File: src/rtl/logic_tt_recorder.sv
// logic_tt_recorder: sweeps all N_IN-bit input combinations on stim and records F into a truth table.
//   clk, rst (async, active-high), start (begin sweep, IDLE only), mode (internal function, latched),
//   src_sel (0 internal F, 1 ext_f, latched), ext_f (external circuit output),
//   stim (current combination), busy (sweeping), done (end-of-sweep pulse),
//   tt (bit i = F(stim=i)), pass / mismatch_cnt (golden compare, only with macro TT_CHECK_EN).
module logic_tt_recorder #(
    parameter int N_IN   = 3,
    parameter int SETTLE = 1,
    parameter int TT_W   = 2 ** N_IN
) (
    input  logic              clk,
    input  logic              rst,
    input  logic              start,
    input  logic [1:0]        mode,
    input  logic              src_sel,
    input  logic              ext_f,
    output logic [N_IN-1:0]   stim,
    output logic              busy,
    output logic              done,
    output logic [TT_W-1:0]   tt,
    output logic              pass,
    output logic [N_IN:0]     mismatch_cnt
);
    typedef enum logic [1:0] {IDLE, APPLY, DONE} state_t;
    state_t state, state_nx;
    logic [3:0] cnt;
    logic [1:0] mode_l;
    logic src_l, a, r, p, f_int, f_sel, last_cyc, last_vec, wr;
    always_comb begin
        a        = stim[N_IN-1];
        r        = |stim[N_IN-2:0];
        p        = &stim[N_IN-2:0];
        f_int    = mode_l == 2'd0 ? (a & r) :
                   mode_l == 2'd1 ? (a | p) :
                   mode_l == 2'd2 ? (a ^ r) : ~(a & r);
        f_sel    = src_l ? ext_f : f_int;
        last_cyc = cnt == 4'(SETTLE);
        last_vec = stim == N_IN'(TT_W - 1);
        wr       = state == APPLY && last_cyc;
        state_nx = state == IDLE  ? (start ? APPLY : IDLE) :
                   state == APPLY ? (last_cyc && last_vec ? DONE : APPLY) : IDLE;
        busy     = state == APPLY;
        done     = state == DONE;
    end
    always_ff @(posedge clk or posedge rst) begin
        if (rst) begin
            state  <= IDLE;
            stim   <= '0;
            cnt    <= '0;
            tt     <= '0;
            mode_l <= '0;
            src_l  <= 1'b0;
        end else begin
            state <= state_nx;
            if (state == IDLE && start) begin
                stim   <= '0;
                cnt    <= '0;
                tt     <= '0;
                mode_l <= mode;
                src_l  <= src_sel;
            end else if (wr) begin
                tt[stim] <= f_sel;
                cnt      <= '0;
                if (!last_vec) stim <= stim + 1'b1;
            end else if (state == APPLY) begin
                cnt <= cnt + 4'd1;
            end else if (state == DONE) begin
                stim <= '0;
            end
        end
    end
`ifdef TT_CHECK_EN
    logic miss;
    assign miss = wr && (f_sel != f_int);
    // pass folds in the final sample's compare, which lands on the same edge as done rising
    always_ff @(posedge clk or posedge rst) begin
        if (rst) begin
            mismatch_cnt <= '0;
            pass         <= 1'b0;
        end else if (state == IDLE && start) begin
            mismatch_cnt <= '0;
            pass         <= 1'b0;
        end else begin
            if (miss) mismatch_cnt <= mismatch_cnt + 1'b1;
            if (wr && last_vec) pass <= (mismatch_cnt == '0) && !miss;
        end
    end
`else
    assign pass         = 1'b0;
    assign mismatch_cnt = '0;
`endif
endmodule

File: config.mk
export PLATFORM = asap7
export DESIGN_NAME = logic_tt_recorder
export DESIGN_NICKNAME = d
export VERILOG_FILES = /design/src/rtl/logic_tt_recorder.sv
export SDC_FILE = /design/constraint.sdc
export NUM_CORES = 1
export LEC_CHECK = 0
export BUFFER_PORTS_ARGS = -buffer_cell BUFx2_ASAP7_75t_R
export CAP_MARGIN = 10
export CORE_UTILIZATION = 56
export CORNER = TC
export DETAILED_ROUTE_END_ITERATION = 12
export GPL_TIMING_DRIVEN = 0
export HOLD_SLACK_MARGIN = 8.0
export PLACE_DENSITY_LB_ADDON = 0.15
export SLEW_MARGIN = 40
export SYNTH_ARGS = -nofsm -noshare
export SYNTH_HDL_FRONTEND = slang
export SYNTH_SLANG_ARGS = --single-unit
File: constraint.sdc
# times in ps, capacitances in fF
create_clock -name clk -period 290 [get_ports clk]
set_input_delay 29 -clock clk [delete_from_list [all_inputs] [get_ports clk]]
set_output_delay 29 -clock clk [all_outputs]
set_load 1 [all_outputs]
==> results.cfg, run 1 <==
[run_status]
status = complete, no violations

[clocking]
insertion_delay_ps = 46
numCtsBuffers = 3
cts-root-buf = BUFx2
post-cts-setup-buffer-count = 0
clockBufferDepth = 2
path_clk_slew_ps = 33
cts_num_sinks = 20
cts_tree = built
cts_htree_levels = 1

[die]
core.rowCount = 20
start_util_pct = 59.2
pin_count = 25
dieArea_sq_um = 58.7
core_area_sq_um = 30.3
die_x_um = 7.66
die_y_um = 7.66

[critical_path]
r2r_slack_ps = 24
start_kind = register
critPathMaxFanout = 10
worstPathRequired_ps = 320
r2r_start = state[0]$_DFF_PP0_
arrival_ps = 296
timing.rr.end = mode_l[1]$_DFFE_PP0P_
path_class = register to register
crit_buf_inv = 2
reg2reg_depth = 5
cp_slowest_cell = DFFASRHQNx1
critPathMaxStageDelay_ps = 81
cpLargestDelayFamily = flip-flops
crit_chain = INVx1 -> OR3x1 -> BUFx2 -> NAND2x1 -> OA21x2
crit_path_end_kind = register

[global_route]
grt_max_degree = 21
grt_use_m3_pct = 15.2
track_usage_pct = 7.00
grt_busiest_layer = M3
grt_pass1_wl_um = 538
first_global_vias = 1275
grt_use_m4_pct = 2.33
grt_overflow_total = 0
grt_util_m2_pct = 13.6

[synthesis]
syn_avg_cell_area_sq_um = 0.141
ys.flop_type = DFFASRHQNx1
synth_area_leaders = DFFASRHQNx1, AO31x2, OA211x2
syn-instance-count = 127
async_reset_ff_share_pct = 100
yosysWarnings = 1
yosysTopAreaCell = DFFASRHQNx1
synth_top_area_share_pct = 42.2
ys_seq_elements = 20
netlist_area_sq_um = 18.0
ys_seq_area_share_pct = 42.2
synth_cell_types = 29

[route]
drtIter0Drc = 17
wl_um = 309
wl_per_cell_um = 1.44
ant_nets = 0
first_pass_iters = 2
drc = 0
route.vias.total = 1293
vias_per_cell = 6.01

[timing]
fin_worst_skew_ps = 3.84
setup_ws_ps = 24.3
max_freq_mhz = 3760
fin_hold_ws_ps = 11.5
tightest_slew_ps = 166
rsz0062_at_grt = false
setup-violations-final = 0
fin_crit_ps = 266
finalSetupTns_ps = 0
hold_viol = 0
drv_slew = 0
max_slew_margin_pct = 48.1
finalCritPeriodShare_pct = 91.6

[place]
numPlacedInstances = 209
place.detailed.hpwl_um = 231
dp_worst_setup_slack_ps = 33.8
portBuffers = 19
gp_congestion = 0.472

[power]
p_per_area_mw_per_mm2 = 22000
pwr-share-comb_pct = 58.4
power.internal_mw = 0.288
netSwitchingPower_mw = 0.195
seqPwrFrac_pct = 34.4
ir_drop_uv = 12500
p_clk_share_pct = 7.2
swShare_pct = 40.3
p_leak_nw = 14.3

[min_path]
min-delay-start = start
holdCritPathClass = input port to register
holdPathEnd = state[0]$_DFF_PP0_
hold_depth = 2

[layout]
diodes = 0
mostFrequentLayoutCell = BUFx2
final_cell_mix = BUFx2, DFFASRHQNx1, TIEHIx1
drive_gt1_share_pct = 41.1
final_cell_count_no_fill = 215
syn_to_final_growth_pct = 22.2
post-route-util_pct = 72.4
finalNetCount = 184

[job]
maxCapViolations = 0
per-stage QoR:
step           area [sq um]  power (mW)
5_1_grt                22.0       0.501
3_3_place_gp           21.5       0.446
2_1_floorplan          19.0       0.399
6_report               22.0       0.482
3_5_place_dp           21.5       0.449
4_1_cts                22.0       0.484
synth_stat cells (2+ instances only):
library cell and instances:
DFFASRHQNx1 20, INVx1 19, OA211x2 10, AND2x2 8, AO21x1 7, AO31x2 7, BUFx2 7, NAND2x1 7
OA21x2 6, OR4x1 6, OR3x1 5, NOR2x1 4, BUFx3 3, AND5x1 2, OR5x1 2
flip-flops by register name, indices dropped and copies added, names as in the netlist:
name,flops
tt,8
cnt,4
stim,3
mode_l,2
state,2
src_l,1
area by class of cell:
class                      count  area, sq um
multi-input combinational     73         8.41
fill                         179         8.37
sequential                    20         7.58
timing repair buffer          22         1.60
tap                           40         1.17
tie                           25         1.09
inverter                      21        0.962
buffer                        11        0.919
clock buffer                   3        0.219
power by group through the flow:
stage | combinational, mW | sequential, mW | clock (mW)
final | 0.282 | 0.166 | 0.0347
after global routing | 0.295 | 0.169 | 0.0380
after CTS | 0.282 | 0.166 | 0.0353
after detailed placement | 0.280 | 0.169 | 0
after global placement | 0.278 | 0.168 | 0
after floorplan | 0.234 | 0.165 | 0
how the worst max path moves through the flow:
stage	startpoint	endpoint	slack, ps	cells past startpoint
2_1_floorplan	state[0]$_DFF_PP0_	tt[1]$_DFFE_PP0P_	46	5
4_1_cts	state[0]$_DFF_PP0_	mode_l[1]$_DFFE_PP0P_	29	5
3_5_place_dp	state[0]$_DFF_PP0_	tt[2]$_DFFE_PP0P_	34	5
6_report	state[0]$_DFF_PP0_	mode_l[1]$_DFFE_PP0P_	24	5
5_1_grt	state[0]$_DFF_PP0_	mode_l[1]$_DFFE_PP0P_	17	5
3_3_place_gp	state[0]$_DFF_PP0_	tt[3]$_DFFE_PP0P_	35	5
kinds of logic (layout without fill, tap and decap cells):
group                     count (synthesis)  count (layout)  share of synthesized area [%]
buffers and inverters                    32              57                           10.5
and+or+nand+nor                          37              37                           19.4
other                                     2              25                          0.487
DFF                                      20              20                           42.2
xor gates and xnor gates                  1               1                          0.893
AOI/OAI and AO/OA                        35              35                           26.5
layer usage:
layer / up-vias / routed length [um] / part of all wire (%)
M6: 0 / 0 / 0
M4: 19 / 35 / 11
M1: 506 / - / -
M2: 690 / 95 / 31
M3: 78 / 164 / 53
M7: - / 0 / 0
M5: 0 / 14 / 4.5
what timing repair did:
item / in CTS / in global routing
resized for setup: 0 / 0
hold buffers: 3 / 0
endpoints found under the hold margin: 3 / 0
(Power assumes the default switching activity.)
==> run 2, diff against run 1 <==
--- a/config.mk
+++ b/config.mk
@@ -5,6 +5,7 @@
 export SDC_FILE = /design/constraint.sdc
 export NUM_CORES = 1
 export LEC_CHECK = 0
+export ABC_AREA = 1
 export BUFFER_PORTS_ARGS = -buffer_cell BUFx2_ASAP7_75t_R
 export CAP_MARGIN = 10
 export CORE_UTILIZATION = 56
==> results.cfg, run 2 <==
[synthesis]
syn_avg_cell_area_sq_um = 0.131
yosysTopAreaCell = DFFASRHQNx1
synth_compound_area_share_pct = 17.3
synth.most_common_cell = INVx1
async_reset_ff_share_pct = 100
synth_top_area_share_pct = 39.0
synthSimpleGateAreaFrac_pct = 31.2
ys_seq_area_share_pct = 39.0
netlist_area_sq_um = 19.4
syn-instance-count = 148
synth_area_leaders = DFFASRHQNx1, NOR2x1, OAI21x1
synth_comb_area_leader = simple AND/OR/NAND/NOR gates
ys_seq_elements = 20
yosysWarnings = 1
synth_cell_types = 26
ys_top_cells_by_count = INVx1, NOR2x1, DFFASRHQNx1
synthXorXnorAreaFrac_pct = 0.826
synthAdderAreaFrac_pct = 0
ys.flop_type = DFFASRHQNx1

[timing]
max_freq_mhz = 3730
fin_crit_ps = 268
rsz0062_at_grt = false
finalCritPeriodShare_pct = 92.4
max_slew_margin_pct = 47.2
tightest_slew_ps = 169
drv_slew = 0
fin_hold_ws_ps = 14.3
setup-violations-final = 0
setup_ws_ps = 22.2
hold_viol = 0
finalSetupTns_ps = 0
fin_worst_skew_ps = 4.16

[clocking]
numCtsBuffers = 3
clockBufferDepth = 2
cts_htree_levels = 1
cts_num_sinks = 20
ctsResizeCount = 0
path_clk_slew_ps = 34
cts-root-buf = BUFx2
insertion_delay_ps = 46
cts_tree = built

[route]
drtIter0Drc = 8
vias_per_cell = 5.42
route.vias.total = 1290
wl_um = 309
wl_per_cell_um = 1.30
first_pass_iters = 2
ant_nets = 0
drc = 0

[layout]
finalNetCount = 205
mostFrequentLayoutCell = BUFx2
reg.largest.list = tt (8), cnt (4), stim (3)
fillerInstances = 201
largest-register = tt
diodes = 0
design_area_sq_um = 23.5
largest_register_ffs = 8
drive_gt1_share_pct = 26.5
final_cell_mix = BUFx2, INVx1, NOR2x1
syn_to_final_growth_pct = 20.9

[power]
p_leak_nw = 15.7
swShare_pct = 46.9
p_per_area_mw_per_mm2 = 18500
ir_drop_uv = 10800
netSwitchingPower_mw = 0.204
power.internal_mw = 0.231
p_clk_share_pct = 8.0
p_total_mw = 0.435
seqPwrFrac_pct = 34.6
pwr-share-comb_pct = 57.4

[critical_path]
reg2reg_depth = 6
crit_chain = BUFx3 -> INVx1 -> BUFx2
start_kind = register
cp_slowest_cell = DFFASRHQNx1
critPathMaxStageDelay_ps = 82
r2r_slack_ps = 28
worstPathRequired_ps = 261
arrival_ps = 239
path_class = register to primary output
timing.rr.end = stim[1]$_DFFE_PP0P_
r2r_start = cnt[0]$_DFFE_PP0P_
crit_path_end_kind = primary output
critPathMaxFanout = 10

[global_route]
grt_max_degree = 21
grt_busiest_layer = M2
grt_use_m4_pct = 2.22
grt_util_m2_pct = 14.2
grt_overflow_total = 0
first_global_vias = 1269
grt_pass1_wl_um = 541
track_usage_pct = 6.84
grt_use_m3_pct = 14.1

[place]
portBuffers = 19
gp_congestion = 0.487
placed_area_sq_um = 23.0
place.detailed.hpwl_um = 246
dp_worst_setup_slack_ps = 27.5

[die]
dieArea_sq_um = 62.2
die_y_um = 7.89
core.rowCount = 21
pin_count = 25
core_area_sq_um = 33.1
die_x_um = 7.89
start_util_pct = 58.7

[job]
maxCapViolations = 0

[run_status]
status = complete, no violations

[min_path]
hold_depth = 3
holdPathEnd = mode_l[1]$_DFFE_PP0P_
min-delay-start = mode[1]
holdCritPathClass = input port to register
[run 2: cell types whose count changed after synthesis, sizes merged, moves of 3 or more]
cell,previous run,this run
OA211,10,0
OAI21,1,14
NAND2,7,13
OR4,6,0
OA21,6,1
NAND3,0,5
NOR2,4,24
AO31,7,0
AND3,1,4
AOI21,1,8
NOR3,0,3
AND2,8,4
INV,21,29
[run 2: worst max-delay path, delay by kind of cell, from the launching register on]
kind | cells | cell delay, ps
buffers and inverters | 3 | 109
DFF | 1 | 82
[run 2: worst max-delay path by stage]
stage,from,endpoint,slack [ps],cells after the start
final,stim[2]$_DFFE_PP0P_,stim[2],22,3
after global routing,stim[2]$_DFFE_PP0P_,stim[2],12,3
after floorplan,cnt[0]$_DFFE_PP0P_,stim[2]$_DFFE_PP0P_,48,6
after global placement,cnt[0]$_DFFE_PP0P_,stim[2]$_DFFE_PP0P_,30,6
after detailed placement,cnt[0]$_DFFE_PP0P_,stim[2]$_DFFE_PP0P_,27,6
after CTS,stim[2]$_DFFE_PP0P_,stim[2],21,3
[run 2: logic make-up (layout without fill, tap and decap cells)]
family	Yosys count	count (layout)
AO/OA/AOI/OAI	30	30
XOR/XNOR	1	1
buffers and inverters	38	63
flip-flops	20	20
other	2	25
AND/OR/NAND/NOR	57	57
[run 2: routing by layer]
layer  share of wire [%]  up-vias  wire (um)
M7                     0        -          0
M6                     0        0          0
M4                   8.4       17         26
M2                    36      692        111
M1                     -      521          -
M3                    50       60        155
M5                   5.2        0         16
[run 2: cell type report]
| type | instances | area (sq um) | share of cell area (%) |
|---|---|---|---|
| multi-input combinational | 88 | 9.58 | 40.8 |
| sequential | 20 | 7.58 | 32.3 |
| timing repair buffer | 22 | 1.60 | 6.83 |
| inverter | 29 | 1.46 | 6.21 |
| tap | 42 | 1.22 | 5.22 |
| tie | 25 | 1.09 | 4.66 |
| buffer | 9 | 0.714 | 3.04 |
| clock buffer | 3 | 0.219 | 0.932 |
[run 2: per-stage QoR]
step / instances / utilization, %
CTS: 238 / 71.0
detailed placement: 232 / 69.7
floorplan: 171 / -
global route: 238 / 71.0
finish: 238 / 71.0
global placement: 232 / 69.7
[run 2: repair_timing]
item / in CTS / in global routing
setup buffers: 0 / 0
hold buffers: 3 / 0
hold endpoints to repair: 3 / 0
[run 2: power groups by stage]
stage | sequential [mW] | combinational (mW) | clock, mW
after global routing | 0.153 | 0.262 | 0.0379
after CTS | 0.151 | 0.251 | 0.0352
final | 0.151 | 0.250 | 0.0350
after detailed placement | 0.154 | 0.250 | 0
after floorplan | 0.150 | 0.211 | 0
after global placement | 0.153 | 0.246 | 0
==> run 3, diff against run 2 <==
==> constraint.sdc (replaced) <==
# times in ps, capacitances in fF
create_clock -name clk -period 290 [get_ports clk]
set_input_delay 43.5 -clock clk [delete_from_list [all_inputs] [get_ports clk]]
set_output_delay 43.5 -clock clk [all_outputs]
set_load 1 [all_outputs]
==> results.cfg, run 3 (synthesized netlist as in run 2, its figures left out) <==
[place]
portBuffers = 19
place.detailed.hpwl_um = 246
gp_congestion = 0.487
dp_worst_setup_slack_ps = 27.5

[route]
ant_nets = 0
wl_um = 314
first_pass_iters = 2
vias_per_cell = 5.41
drtIter0Drc = 6
dr_wl_m3_um = 157
wl_m4_um = 25
m2_length_um = 114
drc = 0
route.vias.total = 1282
wl_per_cell_um = 1.32

[timing]
drv_slew = 0
fin_hold_ws_ps = 12.4
max_slew_margin_pct = 47.1
setup-violations-final = 0
finalCritPeriodShare_pct = 92.6
setup_ws_ps = 21.5
max_freq_mhz = 3720
finalSetupTns_ps = 0
tightest_slew_ps = 169
fin_worst_skew_ps = 3.87
fin_crit_ps = 268
hold_viol = 0
rsz0062_at_grt = false

[critical_path]
path_class = register to primary output
crit_chain = BUFx3 -> INVx1 -> BUFx2
arrival_ps = 225
start_kind = register
cpLargestDelayFamily = buffers and inverters
critPathMaxFanout = 10
critPathMaxStageDelay_ps = 71
cp_slowest_cell = DFFASRHQNx1
crit_path_end_kind = primary output
crit_buf_inv = 3
worstPathRequired_ps = 247

[global_route]
first_global_vias = 1265
grt_max_degree = 21
track_usage_pct = 6.80
grt_pass1_wl_um = 538
grt_overflow_total = 0

[layout]
ff_latch_area_sq_um = 7.58
fillerInstances = 200
mostFrequentLayoutCell = BUFx2
multi_input_area_sq_um = 9.58
finalNetCount = 204
largest-register = tt
drive_gt1_share_pct = 26.2
final_cell_mix = BUFx2, INVx1, NOR2x1
largest_register_ffs = 8
reg.largest.list = tt (8), cnt (4), stim (3)
diodes = 0
syn_to_final_growth_pct = 20.6

[power]
power.internal_mw = 0.234
p_per_area_mw_per_mm2 = 18700
ir_drop_uv = 10800
seqPwrFrac_pct = 34.0
p_total_mw = 0.439
swShare_pct = 46.8
p_leak_nw = 15.8
pwr-share-comb_pct = 58.1
netSwitchingPower_mw = 0.205
p_clk_share_pct = 7.9

[clocking]
post-cts-setup-buffer-count = 0
numCtsBuffers = 3
cts_hold_buf = 0
insertion_delay_ps = 46
cts_htree_levels = 1
cts_num_sinks = 20
path_clk_slew_ps = 34
clockBufferDepth = 2
cts_tree = built
ctsResizeCount = 0
cts-root-buf = BUFx2

[die]
core_area_sq_um = 33.1
die_y_um = 7.89
start_util_pct = 58.7
die_x_um = 7.89
dieArea_sq_um = 62.2
core.rowCount = 21
pin_count = 25

[min_path]
holdCritPathClass = input port to register

[job]
maxCapViolations = 0

[run_status]
status = complete, no violations
[run 3: changes by cell type in the layout (fill, tap and decap cells not counted)]
cell,change
BUFx3,+2
BUFx2,-3
[run 3: layout make-up]
type / count / share of cell area [%]
Clock buffer: 3 / 0.933
Timing Repair Buffer: 21 / 6.66
Multi-Input combinational cell: 88 / 40.9
Sequential cell: 20 / 32.4
Buffer: 9 / 3.05
Tap cell: 42 / 5.23
Inverter: 29 / 6.22
Tie cell: 25 / 4.67
[run 3: power by group through the flow]
stage / Combinational [mW] / Clock (mW) / Sequential [mW]
6_report: 0.255 / 0.0348 / 0.149
5_1_grt: 0.268 / 0.0379 / 0.151
4_1_cts: 0.251 / 0.0352 / 0.151
3_5_place_dp: 0.250 / 0 / 0.154
3_3_place_gp: 0.246 / 0 / 0.153
2_1_floorplan: 0.211 / 0 / 0.150
[run 3: worst reg2reg max path: cells and delay by family (launching register included)]
kind | cells | stage delay, ps
flip-flops | 1 | 86
AND/OR/NAND/NOR | 4 | 121
AO/OA/AOI/OAI | 2 | 40
[run 3: final timing paths]
kind	slack [ps]	cells past startpoint	to	start
max in group asynchronous	226	2	state[1]$_DFF_PP0_	rst
worst min-delay path	12	2	mode_l[1]$_DFFE_PP0P_	mode[1]
worst max-delay path	22	3	stim[2]	stim[2]$_DFFE_PP0P_
worst max register to register	27	6	stim[1]$_DFFE_PP0P_	cnt[0]$_DFFE_PP0P_
min in group asynchronous	32	2	mode_l[0]$_DFFE_PP0P_	rst
worst min register to register	63	1	cnt[3]$_DFFE_PP0P_	cnt[3]$_DFFE_PP0P_
[run 3: through the flow]
| stage | cells | utilization [%] | area [sq um] |
|---|---|---|---|
| global placement | 232 | 69.7 | 23.0 |
| floorplan | 171 | - | 20.4 |
| global route | 237 | 70.9 | 23.4 |
| detailed placement | 232 | 69.7 | 23.0 |
| CTS | 235 | 70.3 | 23.3 |
| finish | 237 | 70.9 | 23.4 |
[run 3: metal layers]
metal / track usage [%] / part of all wire, % / vias up
M1: - / - / 519
M2: 14.2 / 36 / 693
M3: 14.0 / 50 / 53
M4: 2.22 / 8.0 / 17
M5: 3.03 / 5.1 / 0
M6: 0 / 0 / 0
M7: 0 / 0 / -
